This design was run with modified .lib files in place of the original ASAP7 PDK's. Gate delays, capacitances and power were changed (see the excerpt below), so these are not the results of the original ASAP7. The PDK's .lef, .gds and wire RC files are unchanged.

[config.mk]
export PLATFORM = asap7
export DESIGN_NAME = game_sequencer
export DESIGN_NICKNAME = d
export VERILOG_FILES = /design/src/rtl/game_sequencer_pkg.sv /design/src/rtl/game_sequencer_button_conditioner.sv /design/src/rtl/game_sequencer.sv
export SDC_FILE = /design/constraint.sdc
export NUM_CORES = 1
export LEC_CHECK = 0
export BUFFER_PORTS_ARGS = -buffer_cell BUFx2_ASAP7_75t_R
export CORE_MARGIN = 1
export CORE_UTILIZATION = 64
export CORNER = TC
export DETAILED_ROUTE_END_ITERATION = 16
export PLACE_DENSITY = 0.94
export SLEW_MARGIN = 25
export SYNTH_ARGS = -nofsm -noshare
export SYNTH_HDL_FRONTEND = slang
export SYNTH_HIERARCHICAL = 1
export SYNTH_MINIMUM_KEEP_SIZE = 0
export SYNTH_SLANG_ARGS = --single-unit
export TC_NLDM_LIB_FILES = /design/modified/asap7sc7p5t_AO_RVT_TT_nldm_211120.lib /design/modified/asap7sc7p5t_INVBUF_RVT_TT_nldm_220122.lib /design/modified/asap7sc7p5t_OA_RVT_TT_nldm_211120.lib /design/modified/asap7sc7p5t_SIMPLE_RVT_TT_nldm_211120.lib /design/modified/asap7sc7p5t_SEQ_RVT_TT_nldm_220123.lib
[constraint.sdc]
# times in ps, capacitances in fF
create_clock -name clk_25MHz -period 1050 [get_ports clk_25MHz]
set_clock_uncertainty 5 [all_clocks]
set_input_delay 52.5 -clock clk_25MHz [delete_from_list [all_inputs] [get_ports clk_25MHz]]
set_output_delay 52.5 -clock clk_25MHz [all_outputs]
set_load 10 [all_outputs]
[src/rtl/game_sequencer_pkg.sv]
// FlappyBruin game-flow state codes and widths shared with render/score_board.
// GAME_SEQ_PAUSE_EN adds the PAUSE state code (5); otherwise codes 5-7 are unused.
package flappy_pkg;

  localparam int SCORE_W = 10;
  localparam int FCNT_W  = 8;

  typedef enum logic [2:0] {
    IDLE  = 3'd0,
    READY = 3'd1,
    PLAY  = 3'd2,
    CRASH = 3'd3,
    OVER  = 3'd4
`ifdef GAME_SEQ_PAUSE_EN
    ,
    PAUSE = 3'd5
`endif
  } game_state_t;

endpackage

[src/rtl/game_sequencer_button_conditioner.sv]
// Raw push-button conditioner: 2-FF synchronizer, counter debounce and a
// registered one-cycle rise pulse that follows the debounced level by one cycle.
module button_conditioner #(
  parameter int DEBOUNCE_CYCLES = 250000
) (
  input  logic clk_25MHz,
  input  logic reset_n,
  input  logic in_raw,
  output logic level,
  output logic rise
);

  localparam int CW = (DEBOUNCE_CYCLES > 1) ? $clog2(DEBOUNCE_CYCLES) : 1;
  localparam logic [CW-1:0] CNT_LAST = CW'(DEBOUNCE_CYCLES - 1);

  logic [1:0]    sync_q;
  logic [CW-1:0] cnt;
  logic          level_d;

  // Any sample that agrees with the current level restarts the count, so bounces never leak through.
  always_ff @(posedge clk_25MHz) begin
    if (!reset_n) begin
      sync_q  <= '0;
      cnt     <= '0;
      level   <= 1'b0;
      level_d <= 1'b0;
      rise    <= 1'b0;
    end else begin
      sync_q  <= {sync_q[0], in_raw};
      level_d <= level;
      rise    <= level & ~level_d;
      if (sync_q[1] == level) begin
        cnt <= '0;
      end else if (cnt == CNT_LAST) begin
        level <= sync_q[1];
        cnt   <= '0;
      end else begin
        cnt <= cnt + 1'b1;
      end
    end
  end

endmodule

[src/rtl/game_sequencer.sv]
// FlappyBruin game-flow controller: IDLE -> READY -> PLAY -> CRASH -> OVER, timed in VGA frames.
// Define GAME_SEQ_PAUSE_EN to add the btn_pause input and the PAUSE state.
module game_sequencer
  import flappy_pkg::*;
#(
  parameter int DEBOUNCE_CYCLES  = 250000,
  parameter int READY_FRAMES     = 120,
  parameter int CRASH_FRAMES     = 90,
  parameter int FLASH_FRAMES     = 8,
  parameter int OVER_LOCK_FRAMES = 30
) (
  input  logic               clk_25MHz,
  input  logic               reset_n,
  input  logic               btn_start,
  input  logic               btn_flap,
`ifdef GAME_SEQ_PAUSE_EN
  input  logic               btn_pause,
`endif
  input  logic               vsync,
  input  logic               lose,
  input  logic [SCORE_W-1:0] score,
  output logic               run,
  output logic               clear,
  output logic               flap_pulse,
  output logic               flash,
  output logic [2:0]         state,
  output logic [SCORE_W-1:0] best_score
);

  localparam logic [FCNT_W-1:0] READY_LAST = FCNT_W'(READY_FRAMES - 1);
  localparam logic [FCNT_W-1:0] CRASH_LAST = FCNT_W'(CRASH_FRAMES - 1);
  localparam logic [FCNT_W-1:0] FLASH_LAST = FCNT_W'(FLASH_FRAMES - 1);
  localparam logic [FCNT_W-1:0] OVER_LOCK  = FCNT_W'(OVER_LOCK_FRAMES);
  localparam logic [FCNT_W-1:0] FCNT_MAX   = '1;

  game_state_t       cur_state, next_state;
  logic [FCNT_W-1:0] fcnt;
  logic [FCNT_W-1:0] flash_cnt;
  logic              vsync_q, frame_tick;
  logic              start_level, start_rise;
  logic              flap_level, flap_rise;
  logic              state_changed, flap_take, fcnt_freeze;
  logic              unused_levels;

  button_conditioner #(.DEBOUNCE_CYCLES(DEBOUNCE_CYCLES)) u_start_cond (
    .clk_25MHz(clk_25MHz), .reset_n(reset_n), .in_raw(btn_start),
    .level(start_level), .rise(start_rise)
  );

  button_conditioner #(.DEBOUNCE_CYCLES(DEBOUNCE_CYCLES)) u_flap_cond (
    .clk_25MHz(clk_25MHz), .reset_n(reset_n), .in_raw(btn_flap),
    .level(flap_level), .rise(flap_rise)
  );

`ifdef GAME_SEQ_PAUSE_EN
  logic pause_level, pause_rise;

  button_conditioner #(.DEBOUNCE_CYCLES(DEBOUNCE_CYCLES)) u_pause_cond (
    .clk_25MHz(clk_25MHz), .reset_n(reset_n), .in_raw(btn_pause),
    .level(pause_level), .rise(pause_rise)
  );

  assign unused_levels = start_level ^ flap_level ^ pause_level;
  assign fcnt_freeze   = (cur_state == PAUSE);
`else
  assign unused_levels = start_level ^ flap_level;
  assign fcnt_freeze   = 1'b0;
`endif

  always_comb begin
    next_state = cur_state;
    case (cur_state)
      IDLE:  if (start_rise) next_state = READY;
      READY: if (flap_rise || (frame_tick && fcnt == READY_LAST)) next_state = PLAY;
      PLAY: begin
        if (lose) next_state = CRASH;
`ifdef GAME_SEQ_PAUSE_EN
        else if (pause_rise) next_state = PAUSE;
`endif
      end
      CRASH: if (frame_tick && fcnt == CRASH_LAST) next_state = OVER;
      OVER:  if (start_rise && fcnt >= OVER_LOCK) next_state = READY;
`ifdef GAME_SEQ_PAUSE_EN
      PAUSE: if (pause_rise || start_rise) next_state = PLAY;
`endif
      default: next_state = IDLE;
    endcase
  end

  assign state_changed = (next_state != cur_state);
  // A flap counts only when it keeps or brings us into PLAY; a simultaneous crash swallows it.
  assign flap_take     = flap_rise && (next_state == PLAY) &&
                         ((cur_state == PLAY) || (cur_state == READY));
  assign state         = cur_state;

  always_ff @(posedge clk_25MHz) begin
    if (!reset_n) begin
      cur_state  <= IDLE;
      fcnt       <= '0;
      flash_cnt  <= '0;
      flash      <= 1'b0;
      run        <= 1'b0;
      clear      <= 1'b0;
      flap_pulse <= 1'b0;
      best_score <= '0;
      vsync_q    <= 1'b1;
      frame_tick <= 1'b0;
    end else begin
      vsync_q    <= vsync;
      frame_tick <= vsync_q & ~vsync;
      cur_state  <= next_state;
      run        <= (next_state == PLAY);
      clear      <= state_changed && (next_state == READY);
      flap_pulse <= flap_take;

      if (state_changed) begin
        fcnt <= '0;
      end else if (frame_tick && !fcnt_freeze && fcnt != FCNT_MAX) begin
        fcnt <= fcnt + 1'b1;
      end

      // Flash starts lit on CRASH entry and is forced dark everywhere else.
      if (next_state != CRASH) begin
        flash     <= 1'b0;
        flash_cnt <= '0;
      end else if (cur_state != CRASH) begin
        flash     <= 1'b1;
        flash_cnt <= '0;
      end else if (frame_tick) begin
        if (flash_cnt == FLASH_LAST) begin
          flash     <= ~flash;
          flash_cnt <= '0;
        end else begin
          flash_cnt <= flash_cnt + 1'b1;
        end
      end

      if (cur_state == PLAY && next_state == CRASH && score > best_score) begin
        best_score <= score;
      end
    end
  end

endmodule
[asap7_excerpts/config.mk]
# Excerpt of asap7/config.mk
# A value set with ?= is a default, which the design's own settings replace.
export DONT_USE_CELLS          = *x1p*_ASAP7* *xp*_ASAP7*
export DONT_USE_CELLS          += SDF* ICG*
export IO_PLACER_H             ?= M4
export IO_PLACER_V             ?= M5
export PLACE_DENSITY ?= 0.60
export MIN_ROUTING_LAYER       ?= M2
export MIN_CLK_ROUTING_LAYER   ?= M4
export MAX_ROUTING_LAYER       ?= M7
[asap7_excerpts/tech.lef]
# Excerpt of asap7/lef/asap7_tech_1x_201209.lef
LAYER M1
  TYPE ROUTING ;
  DIRECTION VERTICAL ;
  PITCH 0.036 ;
  WIDTH 0.018 ;
END M1
LAYER M2
  TYPE ROUTING ;
  DIRECTION HORIZONTAL ;
  WIDTH 0.018 ;
  PITCH 0.045 0.036 ;
END M2
LAYER M3
  TYPE ROUTING ;
  DIRECTION VERTICAL ;
  PITCH 0.036 ;
  WIDTH 0.018 ;
END M3
LAYER M4
  TYPE ROUTING ;
  DIRECTION HORIZONTAL ;
  PITCH 0.048 ;
  WIDTH 0.024 ;
END M4
LAYER M5
  TYPE ROUTING ;
  DIRECTION VERTICAL ;
  PITCH 0.048 ;
  WIDTH 0.024 ;
END M5
LAYER M6
  TYPE ROUTING ;
  DIRECTION HORIZONTAL ;
  PITCH 0.064 ;
  WIDTH 0.032 ;
END M6
LAYER M7
  TYPE ROUTING ;
  DIRECTION VERTICAL ;
  PITCH 0.064 ;
  WIDTH 0.032 ;
  TYPE ROUTING ;
  DIRECTION VERTICAL ;
END M7
# Excerpt of asap7/lef/asap7sc7p5t_28_R_1x_220121a.lef
SITE asap7sc7p5t
  CLASS CORE ;
  SIZE 0.054 BY 0.270 ;
END asap7sc7p5t
[asap7_excerpts/setRC.tcl]
# Excerpt of asap7/setRC.tcl
# kohm/um and fF/um, for estimates until the routed wires are extracted.
set_layer_rc -layer M2 -resistance 4.62311E-02 -capacitance 1.84542E-01
set_layer_rc -layer M3 -resistance 3.63251E-02 -capacitance 1.53955E-01
set_layer_rc -layer M4 -resistance 2.03083E-02 -capacitance 1.89434E-01
set_layer_rc -layer M5 -resistance 1.93005E-02 -capacitance 1.71593E-01
set_layer_rc -layer M6 -resistance 1.18619E-02 -capacitance 1.76146E-01
set_layer_rc -layer M7 -resistance 1.25311E-02 -capacitance 1.47030E-01
set_wire_rc -signal -resistance 3.23151E-02 -capacitance 1.73323E-01
set_wire_rc -clock -resistance 5.13971E-02 -capacitance 1.44549E-01
[asap7_excerpts/modified/cells.lib]
/* modified .lib (not the original values) */
/* An excerpt, not the whole library; the values are the modified ones that the flow read. Cells:
   for some kinds of gate, the type with the most instances after synthesis (run 1). It also covers
   part of the worst setup path after layout (run 1). Some of that path's arcs have their delay
   table, with only the index points near the path's slews and loads. Of an arc's conditions, only
   those that set its delay on the path are kept. The other tables are samples, cut to their first
   index points. Units and nominal conditions, the same in each file, are given once. Everything
   else is left out. */
/* /design/modified/asap7sc7p5t_AO_RVT_TT_nldm_211120.lib (modified) */
library (asap7sc7p5t_AO_RVT_TT_nldm_211120) {
  delay_model : table_lookup;
  capacitive_load_unit (1,ff);
  leakage_power_unit : "1pW";
  time_unit : "1ps";
  voltage_unit : "1V";
  nom_voltage : 0.7;
  lu_table_template (delay_template_7x7_x1) {
    variable_1 : input_net_transition;
    variable_2 : total_output_net_capacitance;
  }
  cell (AO21x1_ASAP7_75t_R) {
    area : 0.08748;
    leakage_power () {
      value : 215.973;
    }
    pin (Y) {
      direction : output;
      function : "(A1 * A2) + (B)";
      max_capacitance : 46.08;
      timing () {
        related_pin : "A1";
        timing_sense : positive_unate;
        timing_type : combinational;
        cell_rise (delay_template_7x7_x1) {
          index_1 ("5, 10, 20");
          index_2 ("0.72, 1.44, 2.88");
          values ( \
            "18.5114, 22.1447, 28.7467", \
            "19.7414, 23.3729, 29.9689", \
            "22.0008, 25.6362, 32.2456" \
          );
        }
      }
    }
    pin (A1) {
      direction : input;
      capacitance : 0.4337;
      rise_capacitance : 0.4337;
      fall_capacitance : 0.427034;
    }
    pin (A2) {
      direction : input;
      capacitance : 0.444616;
      rise_capacitance : 0.444616;
      fall_capacitance : 0.444296;
    }
    pin (B) {
      direction : input;
      capacitance : 0.445175;
      rise_capacitance : 0.440318;
      fall_capacitance : 0.445175;
    }
  }
}
/* /design/modified/asap7sc7p5t_INVBUF_RVT_TT_nldm_220122.lib (modified) */
library (asap7sc7p5t_INVBUF_RVT_TT_nldm_211120) {
  lu_table_template (delay_template_7x7_x1) {
    variable_1 : input_net_transition;
    variable_2 : total_output_net_capacitance;
  }
  cell (BUFx2_ASAP7_75t_R) {
    area : 0.0729;
    leakage_power () {
      value : 334.244;
    }
    pin (Y) {
      direction : output;
      function : "A";
      max_capacitance : 92.16;
      timing () {
        related_pin : "A";
        timing_sense : positive_unate;
        timing_type : combinational;
        cell_rise (delay_template_7x7_x1) {
          index_1 ("5, 10, 20");
          index_2 ("1.44, 2.88, 5.76");
          values ( \
            "27.7653, 33.2014, 42.9972", \
            "30.6799, 36.0017, 45.9771", \
            "35.9765, 41.3343, 51.0869" \
          );
        }
      }
    }
    pin (A) {
      direction : input;
      capacitance : 0.587707;
      rise_capacitance : 0.587707;
      fall_capacitance : 0.587653;
    }
  }
  cell (INVx1_ASAP7_75t_R) {
    area : 0.04374;
    leakage_power () {
      value : 86.4584;
    }
    pin (Y) {
      direction : output;
      function : "!A";
      max_capacitance : 46.08;
      timing () {
        related_pin : "A";
        timing_sense : negative_unate;
        timing_type : combinational;
        cell_rise (delay_template_7x7_x1) {
          index_1 ("5, 10");
          index_2 ("0.72, 1.44, 2.88");
          values ( \
            "8.91022, 12.6952, 20.0924", \
            "11.2222, 14.9845, 22.3336" \
          );
        }
      }
    }
    pin (A) {
      direction : input;
      capacitance : 0.495942;
      rise_capacitance : 0.495942;
      fall_capacitance : 0.495718;
    }
  }
}
/* /design/modified/asap7sc7p5t_OA_RVT_TT_nldm_211120.lib (modified) */
library (asap7sc7p5t_OA_RVT_TT_nldm_211120) {
  lu_table_template (delay_template_7x7_x1) {
    variable_1 : input_net_transition;
    variable_2 : total_output_net_capacitance;
  }
  power_lut_template (power_template_7x7_x1) {
    variable_1 : input_transition_time;
    variable_2 : total_output_net_capacitance;
  }
  cell (OA211x2_ASAP7_75t_R) {
    area : 0.11664;
    leakage_power () {
      value : 186.966;
    }
    pin (Y) {
      direction : output;
      function : "(A1 * B * C) + (A2 * B * C)";
      max_capacitance : 92.16;
      timing () {
        related_pin : "B";
        timing_sense : positive_unate;
        timing_type : combinational;
        when : "(A1 * A2 * C)";
        cell_fall (delay_template_7x7_x1) {
          index_1 ("20, 40, 80");
          index_2 ("2.88, 5.76, 11.52");
          values ( \
            "69.3296, 79.4302, 96.2498", \
            "81.1655, 91.3461, 108.193", \
            "103.208, 113.346, 130.256" \
          );
        }
      }
      internal_power () {
        related_pin : "C";
        when : "(!A1 * A2 * B)";
        rise_power (power_template_7x7_x1) {
          index_1 ("5, 10");
          index_2 ("1.44, 2.88, 5.76");
          values ( \
            "0.118593, 0.122489, 0.127466", \
            "0.117351, 0.121334, 0.126653" \
          );
        }
      }
    }
    pin (A1) {
      direction : input;
      capacitance : 0.419759;
      rise_capacitance : 0.415486;
      fall_capacitance : 0.419759;
    }
    pin (A2) {
      direction : input;
      capacitance : 0.444541;
      rise_capacitance : 0.44432;
      fall_capacitance : 0.444541;
    }
    pin (B) {
      direction : input;
      capacitance : 0.338678;
      rise_capacitance : 0.338678;
      fall_capacitance : 0.333292;
    }
    pin (C) {
      direction : input;
      capacitance : 0.34783;
      rise_capacitance : 0.34783;
      fall_capacitance : 0.340436;
    }
  }
}
/* /design/modified/asap7sc7p5t_SIMPLE_RVT_TT_nldm_211120.lib (modified) */
library (asap7sc7p5t_SIMPLE_RVT_TT_nldm_211120) {
  lu_table_template (delay_template_7x7_x1) {
    variable_1 : input_net_transition;
    variable_2 : total_output_net_capacitance;
  }
  power_lut_template (power_template_7x7_x1) {
    variable_1 : input_transition_time;
    variable_2 : total_output_net_capacitance;
  }
  cell (AND3x1_ASAP7_75t_R) {
    area : 0.08748;
    leakage_power () {
      value : 230.74;
    }
    pin (Y) {
      direction : output;
      function : "(A * B * C)";
      max_capacitance : 46.08;
      timing () {
        related_pin : "A";
        timing_sense : positive_unate;
        timing_type : combinational;
        cell_rise (delay_template_7x7_x1) {
          index_1 ("5, 10");
          index_2 ("0.72, 1.44, 2.88");
          values ( \
            "22.3413, 26.1993, 32.7973", \
            "23.663, 27.5693, 34.0915" \
          );
        }
      }
    }
    pin (A) {
      direction : input;
      capacitance : 0.424624;
      rise_capacitance : 0.424153;
      fall_capacitance : 0.424624;
    }
    pin (B) {
      direction : input;
      capacitance : 0.398171;
      rise_capacitance : 0.398171;
      fall_capacitance : 0.389593;
    }
    pin (C) {
      direction : input;
      capacitance : 0.397649;
      rise_capacitance : 0.397649;
      fall_capacitance : 0.388279;
    }
  }
  cell (MAJx2_ASAP7_75t_R) {
    area : 0.13122;
    leakage_power () {
      value : 342.155;
    }
    pin (Y) {
      direction : output;
      function : "(A * B) + (A * C) + (B * C)";
      max_capacitance : 92.16;
      timing () {
        related_pin : "A";
        timing_sense : positive_unate;
        timing_type : combinational;
        cell_rise (delay_template_7x7_x1) {
          index_1 ("5, 10, 20");
          index_2 ("1.44, 2.88, 5.76");
          values ( \
            "27.2581, 32.095, 40.3076", \
            "29.1136, 33.9409, 42.1531", \
            "33.1824, 37.9908, 46.202" \
          );
        }
      }
    }
    pin (A) {
      direction : input;
      capacitance : 0.513951;
      rise_capacitance : 0.513638;
      fall_capacitance : 0.513951;
    }
    pin (B) {
      direction : input;
      capacitance : 0.969831;
      rise_capacitance : 0.962142;
      fall_capacitance : 0.969831;
    }
    pin (C) {
      direction : input;
      capacitance : 0.824749;
      rise_capacitance : 0.824749;
      fall_capacitance : 0.824033;
    }
  }
  cell (NAND2x1_ASAP7_75t_R) {
    area : 0.08748;
    leakage_power () {
      value : 105.833;
    }
    pin (Y) {
      direction : output;
      function : "(!A) + (!B)";
      max_capacitance : 46.08;
      timing () {
        related_pin : "A";
        timing_sense : negative_unate;
        timing_type : combinational;
        cell_rise (delay_template_7x7_x1) {
          index_1 ("20, 40, 80");
          index_2 ("5.76, 11.52");
          values ( \
            "44.7114, 73.0159", \
            "54.2148, 82.2078", \
            "72.3502, 101.217" \
          );
        }
      }
      internal_power () {
        related_pin : "B";
        rise_power (power_template_7x7_x1) {
          index_1 ("5, 10");
          index_2 ("0.72, 1.44, 2.88");
          values ( \
            "0.170628, 0.177415, 0.182912", \
            "0.163915, 0.169233, 0.175384" \
          );
        }
      }
    }
    pin (A) {
      direction : input;
      capacitance : 1.04959;
      rise_capacitance : 1.04959;
      fall_capacitance : 1.01121;
    }
    pin (B) {
      direction : input;
      capacitance : 1.04975;
      rise_capacitance : 1.04817;
      fall_capacitance : 1.04975;
    }
  }
  cell (NOR2x1_ASAP7_75t_R) {
    area : 0.08748;
    leakage_power () {
      value : 173.973;
    }
    pin (Y) {
      direction : output;
      function : "(!A * !B)";
      max_capacitance : 46.08;
      timing () {
        related_pin : "A";
        timing_sense : negative_unate;
        timing_type : combinational;
        cell_rise (delay_template_7x7_x1) {
          index_1 ("5, 10");
          index_2 ("0.72, 1.44, 2.88");
          values ( \
            "16.2383, 21.1471, 30.8174", \
            "18.869, 23.8165, 33.5372" \
          );
        }
      }
    }
    pin (A) {
      direction : input;
      capacitance : 0.911238;
      rise_capacitance : 0.877006;
      fall_capacitance : 0.911238;
    }
    pin (B) {
      direction : input;
      capacitance : 0.925634;
      rise_capacitance : 0.925634;
      fall_capacitance : 0.923386;
    }
  }
  cell (OR3x1_ASAP7_75t_R) {
    area : 0.08748;
    leakage_power () {
      value : 218.318;
    }
    pin (Y) {
      direction : output;
      function : "(A) + (B) + (C)";
      max_capacitance : 46.08;
    }
    pin (A) {
      direction : input;
      capacitance : 0.490952;
      rise_capacitance : 0.490952;
      fall_capacitance : 0.489212;
    }
    pin (B) {
      direction : input;
      capacitance : 0.459041;
      rise_capacitance : 0.449647;
      fall_capacitance : 0.459041;
    }
    pin (C) {
      direction : input;
      capacitance : 0.459279;
      rise_capacitance : 0.449008;
      fall_capacitance : 0.459279;
    }
  }
  cell (OR5x1_ASAP7_75t_R) {
    area : 0.11664;
    pin (Y) {
      direction : output;
      function : "(A) + (B) + (C) + (D) + (E)";
      max_capacitance : 46.08;
      timing () {
        related_pin : "A";
        timing_sense : positive_unate;
        timing_type : combinational;
        cell_fall (delay_template_7x7_x1) {
          index_1 ("80, 160");
          index_2 ("2.88, 5.76");
          values ( \
            "80.6535, 95.3692", \
            "96.9324, 111.697" \
          );
        }
      }
    }
    pin (A) {
      direction : input;
      capacitance : 0.428829;
      rise_capacitance : 0.428829;
      fall_capacitance : 0.427697;
    }
    pin (B) {
      direction : input;
      capacitance : 0.389824;
      rise_capacitance : 0.380269;
      fall_capacitance : 0.389824;
    }
    pin (C) {
      direction : input;
      capacitance : 0.388445;
      rise_capacitance : 0.378617;
      fall_capacitance : 0.388445;
    }
    pin (D) {
      direction : input;
      capacitance : 0.388968;
      rise_capacitance : 0.379344;
      fall_capacitance : 0.388968;
    }
    pin (E) {
      direction : input;
      capacitance : 0.419934;
      rise_capacitance : 0.409612;
      fall_capacitance : 0.419934;
    }
  }
  cell (XOR2x2_ASAP7_75t_R) {
    area : 0.16038;
    leakage_power () {
      value : 564.736;
    }
    pin (Y) {
      direction : output;
      function : "(A * !B) + (!A * B)";
      max_capacitance : 92.16;
      timing () {
        related_pin : "A";
        timing_sense : positive_unate;
        timing_type : combinational;
        when : "!B";
        cell_rise (delay_template_7x7_x1) {
          index_1 ("5, 10, 20");
          index_2 ("1.44, 2.88");
          values ( \
            "22.8453, 26.7198", \
            "24.0417, 27.9135", \
            "26.26, 30.1138" \
          );
        }
      }
    }
    pin (A) {
      direction : input;
      capacitance : 0.819545;
      rise_capacitance : 0.746841;
      fall_capacitance : 0.819545;
    }
    pin (B) {
      direction : input;
      capacitance : 0.865108;
      rise_capacitance : 0.865108;
      fall_capacitance : 0.85826;
    }
  }
}
/* /design/modified/asap7sc7p5t_SEQ_RVT_TT_nldm_220123.lib (modified) */
library (asap7sc7p5t_SEQ_RVT_TT_nldm_220123) {
  lu_table_template (delay_template_7x7) {
    variable_1 : input_net_transition;
    variable_2 : total_output_net_capacitance;
  }
  power_lut_template (passive_power_template_7x1) {
    variable_1 : input_transition_time;
  }
  cell (DFFHQNx1_ASAP7_75t_R) {
    area : 0.2916;
    leakage_power () {
      value : 516.908;
    }
    pin (QN) {
      direction : output;
      function : "IQN";
      max_capacitance : 46.08;
      timing () {
        related_pin : "CLK";
        timing_sense : non_unate;
        timing_type : rising_edge;
        cell_fall (delay_template_7x7) {
          index_1 ("40, 80");
          index_2 ("5.76, 11.52, 23.04");
          values ( \
            "111.539, 139.622, 191.51", \
            "122.077, 150.148, 202.036" \
          );
        }
      }
    }
    pin (CLK) {
      direction : input;
      capacitance : 0.398778;
      rise_capacitance : 0.398552;
      fall_capacitance : 0.398778;
      internal_power () {
        when : "(!D * !QN)";
        fall_power (passive_power_template_7x1) {
          index_1 ("5, 10, 20");
          values ( \
            "0.378732, 0.376467, 0.372574" \
          );
        }
      }
    }
    pin (D) {
      direction : input;
      capacitance : 0.46941;
      rise_capacitance : 0.46941;
      fall_capacitance : 0.466793;
    }
    ff (IQN,IQNN) {
      clocked_on : "CLK";
      next_state : "!D";
    }
  }
}
# results with the modified .lib
== Cells and area after synthesis (run 1), for the excerpt's cell types ==
{| class="wikitable"
|+ Cells by type
! library cell !! count !! total area (um^2)
|-
| DFFHQNx1 || 81 || 23.620
|-
| INVx1 || 39 || 1.706
|-
| BUFx2 || 37 || 2.697
|-
| NAND2x1 || 35 || 3.062
|-
| AND3x1 || 34 || 2.974
|-
| OA211x2 || 26 || 3.033
|-
| OR3x1 || 24 || 2.100
|-
| XOR2x2 || 16 || 2.566
|-
| AO21x1 || 16 || 1.400
|-
| OR5x1 || 8 || 0.933
|-
| NOR2x1 || 8 || 0.700
|-
| MAJx2 || 2 || 0.262
|-
| types not in the excerpt (19) || 144 || 15.396
|-
| all cells || 470 || 60.449
|}

== Worst setup path after layout (run 1), arc by arc ==
Loads are pin plus wire capacitance. Wire resistance can move a delay away from a plain table lookup.

* Kind: reg2reg
* Clock arrival at the launching flip-flop: 112.3 ps

{| class="wikitable"
|+ Arc by arc
! library cell !! timing arc !! transitions !! wire delay to the input (ps) !! input transition (ps) !! fanout !! load capacitance (fF) !! cell delay (ps) !! arrival at the output (ps)
|-
| DFFHQNx1 || CLK to QN || rise to fall || 0.0 || 61.2 || 8 || 6.43 || 120.3 || 232.5
|-
| OR5x1 || A to Y || fall to fall || 0.2 || 80.2 || 5 || 3.61 || 84.2 || 317.0
|-
| OA221x2 || B1 to Y || fall to fall || 0.3 || 47.1 || 2 || 1.12 || 64.1 || 381.4
|-
| OR3x2 || A to Y || fall to fall || 0.1 || 19.7 || 6 || 4.03 || 52.3 || 433.8
|-
| OA211x2 || B to Y || fall to fall || 0.5 || 29.8 || 11 || 6.84 || 88.1 || 522.4
|-
| NAND2x1 || A to Y || fall to rise || 0.8 || 54.0 || 10 || 6.27 || 62.6 || 585.8
|-
| OA211x2 || A2 to Y || rise to rise || 1.4 || 85.5 || 1 || 0.68 || 65.7 || 652.9
|}

* Arrival: 652.9 ps
* Data required time: 1140.5 ps
* Setup slack: 487.6 ps

# results with the modified .lib
==> results.sh, run 1 <==
export IMPL_antenna_cells=0
export IMPL_layout_setup_ws_ps=487.6
export IMPL_vias=3818
export IMPL_drtPass1Iterations=4
export IMPL_core_area_um2=91.34
export IMPL_grt_use_total=0.08250
export IMPL_arrival_ps=653
export IMPL_grt_pass1_vias=3613
export IMPL_die_w_um=11.72
export IMPL_cp_required_ps=1141
export IMPL_fillers=408
export IMPL_crit_fanout=11
export IMPL_seq_area_um2=23.62
export IMPL_rows=35
export IMPL_syn_nets=486
export IMPL_vdd_drop_max_uv=606.4
export IMPL_pre_cts_slack_ps=504.4
export IMPL_drt_m2_wl_um=350
export IMPL_multi_input_area_um2=29.04
export IMPL_grt_pass1_wl_mm=1.535
export IMPL_dieArea_um2=137.3
export IMPL_tightestPinTransition_ps=135.0
export IMPL_rsz0062_at_grt="no"
export IMPL_drive_above_1_share=0.3475
export IMPL_vias_per_cell=7.044
export IMPL_dp_cells=505
export IMPL_async_flop_share=0
export IMPL_max_slew_margin=0.5782
export IMPL_grt_overflow_total=0
export IMPL_clock_latency_ps=115
export IMPL_yosys_register_bits=81
export IMPL_hpwl_um=647.3
export IMPL_wl_m3_um=455
export IMPL_h_tree_depth=3
export IMPL_wl_m4_um=72
export IMPL_post_cts_resized=0
export IMPL_ant_nets=0
export IMPL_grt_max_degree=31
export IMPL_dieHeight_um=11.72
export IMPL_gp_congestion=0.5362
export IMPL_r2r_end="best_score[9]$_SDFFE_PN0P_"
export IMPL_synth_warnings=34
export IMPL_start_util=0.6618
export IMPL_numPortBuffers=32
export IMPL_synthFlopType="DFFHQNx1"
export IMPL_maxSlewViolCount=0
export IMPL_finalSetupViolCount=0
export IMPL_hold_class="in -> reg"
export IMPL_finalHoldViolCount=0
export IMPL_cts_sinks=81
export IMPL_syn_avg_cell_area_um2=0.1286
export IMPL_wl_per_cell_um=1.659
export IMPL_status="finished, final reports clean"
export IMPL_worstReg2RegStart="frame_tick$_SDFF_PN0_"
export IMPL_syn_area_um2=60.45
export IMPL_powerDensity_nw_per_um2=1740
export IMPL_setup_tns_final_ps=0
export IMPL_clock_path_buffers=2
export IMPL_setup_worst_path_end="best_score[9]$_SDFFE_PN0P_"
export IMPL_synth_top_area_frac=0.3907
export IMPL_whs_ps=8.832
export IMPL_synth_area_leaders="DFFHQNx1, NAND2x1, OA211x2, AND3x1, BUFx2"
export IMPL_cts_tree="done"
export IMPL_synth_top_area_cell="DFFHQNx1"
export IMPL_final_cells=542
export IMPL_synth_seq_area_share=0.3907
export IMPL_fmax_mhz=1778
export IMPL_period_share=0.5356
export IMPL_routed_top_layer="M5"
export IMPL_start_kind="flop"
export IMPL_path_class="reg -> reg"
export IMPL_r2r_cells=6
export IMPL_synthCells=470
export IMPL_drt_iter0_drc=93
export IMPL_power_leakage_uw=0.1137
export IMPL_drc=0
export IMPL_wl_um=899
export IMPL_regToRegSetupSlack_ps=488
export IMPL_maxCapViolations=0
export IMPL_root_buffer="BUFx2"
export IMPL_worstSetupStartpoint="frame_tick$_SDFF_PN0_"
export IMPL_endpoint_kind="flop"
export IMPL_io_pins=33
export IMPL_cts_buffers_inserted=9
export IMPL_clk_pin_slew_ps=65
export IMPL_finalWorstPathRequiredPeriod_ps=562.4
export IMPL_yosysUniqueCellTypes=31
export IMPL_fin_nets=483
export IMPL_area_delta_synth_final_pct=2.026
[worst min-delay path by stage]
stage	startpoint	endpoint	slack, ps	depth (start not counted)
2_1_floorplan	btn_flap	u_flap_cond/sync_q[0]$_SDFF_PN0_	50	1
3_3_place_gp	u_flap_cond/level_d$_SDFF_PN0_	u_flap_cond/rise$_SDFF_PN0_	56	1
3_5_place_dp	u_flap_cond/level_d$_SDFF_PN0_	u_flap_cond/rise$_SDFF_PN0_	58	1
4_1_cts	btn_start	u_start_cond/sync_q[0]$_SDFF_PN0_	2	4
5_1_grt	score[4]	best_score[4]$_SDFFE_PN0P_	0.5	3
6_report	score[4]	best_score[4]$_SDFFE_PN0P_	9	3
[metal layers]
| metal | vias up | global-route usage |
|---|---|---|
| M1 | 1567 | - |
| M2 | 2034 | 0.1835 |
| M3 | 189 | 0.1726 |
| M4 | 28 | 0.02234 |
| M5 | 0 | 0.02161 |
| M6 | 0 | 0 |
| M7 | - | 0 |
[critical path, cell delays in order (launching register included)]
cell      delay, ps
DFFHQNx1        120
OR5x1            84
OA221x2          64
OR3x2            52
OA211x2          88
NAND2x1          63
OA211x2          66
[through the flow]
step | total power [uW] | utilization | area [um2]
after detailed placement | 67.62 | 0.6437 | 58.80
after CTS | 107.7 | 0.6736 | 61.53
after global placement | 67.52 | 0.6437 | 58.80
final | 107.3 | 0.6752 | 61.67
after global routing | 111.1 | 0.6752 | 61.67
after floorplan | 66.15 | - | 60.45
[registers in the layout, summed over array words and instances (netlist names), 2 cells and up]
signal,cells
u_flap_cond/cnt,18
u_start_cond/cnt,18
best_score,10
fcnt,8
flash_cnt,8
state,3
u_flap_cond/sync_q,2
u_start_cond/sync_q,2
[timing repair]
item / 4_1_cts / 5_1_grt
hold endpoints to repair: 19 / 2
hold buffers: 19 / 2
setup buffers: 0 / 0
[area by class of cell]
class                      instances  area share
multi-input combinational        282      0.4709
sequential                        81      0.3830
timing repair buffer              53     0.06265
tap                               70     0.03310
inverter                          40     0.02861
clock buffer                      11     0.01442
clock inverter                     5    0.007329
[cells in the mapped netlist (4+ instances only)]
cell,n
OR2x2,11
OA21x2,6
AO21x1,16
NOR2x1,8
INVx1,39
BUFx3,18
OR5x1,8
OR4x1,23
AND2x2,27
XNOR2x2,4
AND4x1,8
OA211x2,26
OR3x1,24
BUFx2,37
AND3x1,34
XOR2x2,16
OAI21x1,22
BUFx6f,12
NAND2x1,35
DFFHQNx1,81
[power by group]
group | total [uW] | leakage [uW] | switching, uW | internal (uW)
combinational | 5.50 | 0.0707 | 2.53 | 2.91
sequential | 60.6 | 0.0400 | 0.557 | 60.0
clock | 41.2 | 0.00312 | 29.2 | 12.0
total | 107 | 0.114 | 32.2 | 75.0
[cells by family (layout without fill, tap and decap cells)]
group / count (synthesis) / after routing / share of synthesized area
adders and majority gates: 2 / 2 / 0.004342
and+or+nand+nor: 182 / 182 / 0.2779
xor gates and xnor gates: 20 / 20 / 0.05306
DFF: 81 / 81 / 0.3907
buffers and inverters: 107 / 109 / 0.1288
AOI/OAI and AO/OA: 78 / 78 / 0.1452
[layout by cell type, fill, tap and decap left out, drive strengths merged]
cell type and instances:
OA21 6, NAND2 35, OR5 8, INV 45
NAND3 2, AND2 27, MAJ 2, AO221 2
AO22 2, AOI21 1, OR2 11, AO32 1
XOR2 16, XNOR2 4, AND3 34, OR4 23
OAI21 22, AOI22 1, OA221 1, AND4 8
OA211 26, BUF 64, AO21 16, OR3 25
AND5 1, DFFHQN 81, NOR2 8
(Power assumes the default switching activity.)
==> run 2, diff against run 1 <==
Settings changed: CORE_UTILIZATION 64 to 60, PLACE_DENSITY 0.94 to 0.89.
Clock period 1050 ps to 558 ps, I/O delays scaled along.
# results with the modified .lib
==> results.sh, run 2 (same netlist as run 1, synthesis figures left out) <==
export IMPL_status="finished, final reports clean"
export IMPL_arrival_ps=646
export IMPL_layout_setup_ws_ps=17.03
export IMPL_fin_nets=499
export IMPL_clk_pin_slew_ps=56
export IMPL_drtPass1Iterations=3
export IMPL_clock_path_buffers=2
export IMPL_core_area_um2=97.10
export IMPL_layout_common_cells="DFFHQNx1, BUFx2, INVx1"
export IMPL_vias=3852
export IMPL_reg_top3="u_flap_cond/cnt (18), u_start_cond/cnt (18), best_score (10)"
export IMPL_rsz0062_at_grt="no"
export IMPL_fillers=497
export IMPL_cts_sinks=81
export IMPL_grt_max_degree=31
export IMPL_finalSetupViolCount=0
export IMPL_critical_path_buf_inv_count=2
export IMPL_maxCapViolations=0
export IMPL_numPortBuffers=32
export IMPL_area_delta_synth_final_pct=4.003
export IMPL_hold_class="in -> reg"
export IMPL_vias_per_cell=6.891
export IMPL_start_util=0.6225
export IMPL_grt_overflow_total=0
export IMPL_path_class="reg -> reg"
export IMPL_period_share=0.9695
export IMPL_cts_tree="done"
export IMPL_path_common_cell="OA211x2"
export IMPL_whs_ps=8.616
export IMPL_die_w_um=12.04
export IMPL_wl_per_cell_um=1.687
export IMPL_cts_buffers_inserted=9
export IMPL_slowest_delay_ps=97
export IMPL_final_common_cell="DFFHQNx1"
export IMPL_fmax_mhz=1849
export IMPL_finalWorstPathRequiredPeriod_ps=541.0
export IMPL_h_tree_depth=3
export IMPL_ant_nets=0
export IMPL_vdd_drop_max_uv=1241
export IMPL_clock_latency_ps=110
export IMPL_crit_fanout=6
export IMPL_pre_cts_slack_ps=11.93
export IMPL_powerDensity_nw_per_um2=3114
export IMPL_grt_pass1_vias=3612
export IMPL_endpoint_kind="flop"
export IMPL_dieArea_um2=144.9
export IMPL_antenna_cells=0
export IMPL_finalHoldViolCount=0
export IMPL_root_buffer="BUFx2"
export IMPL_setup_tns_final_ps=0
export IMPL_tightestPinTransition_ps=146.8
export IMPL_hpwl_um=672.1
export IMPL_fin_area_um2=62.87
export IMPL_wl_um=943
export IMPL_critPathTopFamily="compound AO/OA/AOI/OAI gates"
export IMPL_maxSlewViolCount=0
export IMPL_grt_use_total=0.07972
export IMPL_max_slew_margin=0.5413
export IMPL_crit_chain="INVx1, OR5x1, OA221x2, OR3x2, OA211x2, BUFx6f, AO21x1, OA211x2"
export IMPL_gp_congestion=0.5135
export IMPL_rows=36
export IMPL_power_leakage_uw=0.1179
export IMPL_grt_pass1_wl_mm=1.586
export IMPL_worst_path_max_delay_cell="DFFHQNx1"
export IMPL_dieHeight_um=12.04
export IMPL_placed_area_um2=59.12
export IMPL_drc=0
export IMPL_drive_above_1_share=0.3655
export IMPL_drt_iter0_drc=47
export IMPL_cp_required_ps=663
export IMPL_start_kind="flop"
export IMPL_io_pins=33
export IMPL_utilization=0.6474
run 2: metal layers:
| metal | global-route usage | wire [um] | up-vias |
|---|---|---|---|
| M6 | 0 | 0 | 0 |
| M5 | 0.01796 | 19 | 0 |
| M4 | 0.02824 | 70 | 21 |
| M1 | - | - | 1598 |
| M2 | 0.1718 | 358 | 2068 |
| M7 | 0 | 0 | - |
| M3 | 0.1686 | 495 | 165 |
run 2: power breakdown:
part / switching (uW) / total (uW) / leakage (uW) / internal [uW]
Combinational: 5.69 / 12.3 / 0.0754 / 6.51
Sequential: 0.651 / 114 / 0.0400 / 113
Clock: 49.2 / 70.0 / 0.00256 / 20.8
Total: 55.5 / 196 / 0.118 / 140
run 2: cell type report:
| type | instances | area [um2] | area share |
|---|---|---|---|
| clock buffers | 11 | 0.8894 | 0.01415 |
| clock inverters | 4 | 0.2333 | 0.003711 |
| repair buffers | 69 | 5.161 | 0.08210 |
| flip-flops and latches | 81 | 23.62 | 0.3757 |
| multi-input cells | 282 | 29.10 | 0.4629 |
| well taps | 72 | 2.100 | 0.03340 |
| inverters | 40 | 1.764 | 0.02806 |
run 2: worst paths after layout:
| kind | cells past startpoint | slack, ps | end | startpoint |
|---|---|---|---|---|
| setup / recovery | 8 | 17 | best_score[0]$_SDFFE_PN0P_ | fcnt[7]$_SDFFE_PP0P_ |
| hold / removal | 3 | 9 | clear$_SDFF_PN0_ | reset_n |
| setup reg to reg | 8 | 17 | best_score[0]$_SDFFE_PN0P_ | fcnt[7]$_SDFFE_PP0P_ |
| hold reg to reg | 1 | 45 | u_flap_cond/rise$_SDFF_PN0_ | u_flap_cond/level_d$_SDFF_PN0_ |
run 2: through the flow:
| step | cells | total power, uW |
|---|---|---|
| 2_1_floorplan | 470 | 124.4 |
| 3_3_place_gp | 510 | 127.3 |
| 3_5_place_dp | 510 | 127.5 |
| 4_1_cts | 557 | 196.9 |
| 5_1_grt | 559 | 203.0 |
| 6_report | 559 | 195.8 |
run 2: repair_timing:
item | in CTS | in global routing
endpoints found under the setup margin | 10 | 6
setup buffers | 0 | 2
gates resized for setup | 1 | 0
hold buffers | 32 | 0
endpoints found under the hold margin | 26 | 0
pin swaps | 0 | 1
run 2: worst min-delay path: stages:
cell,delay [ps]
BUFx2,24
BUFx2,65
AND4x1,32
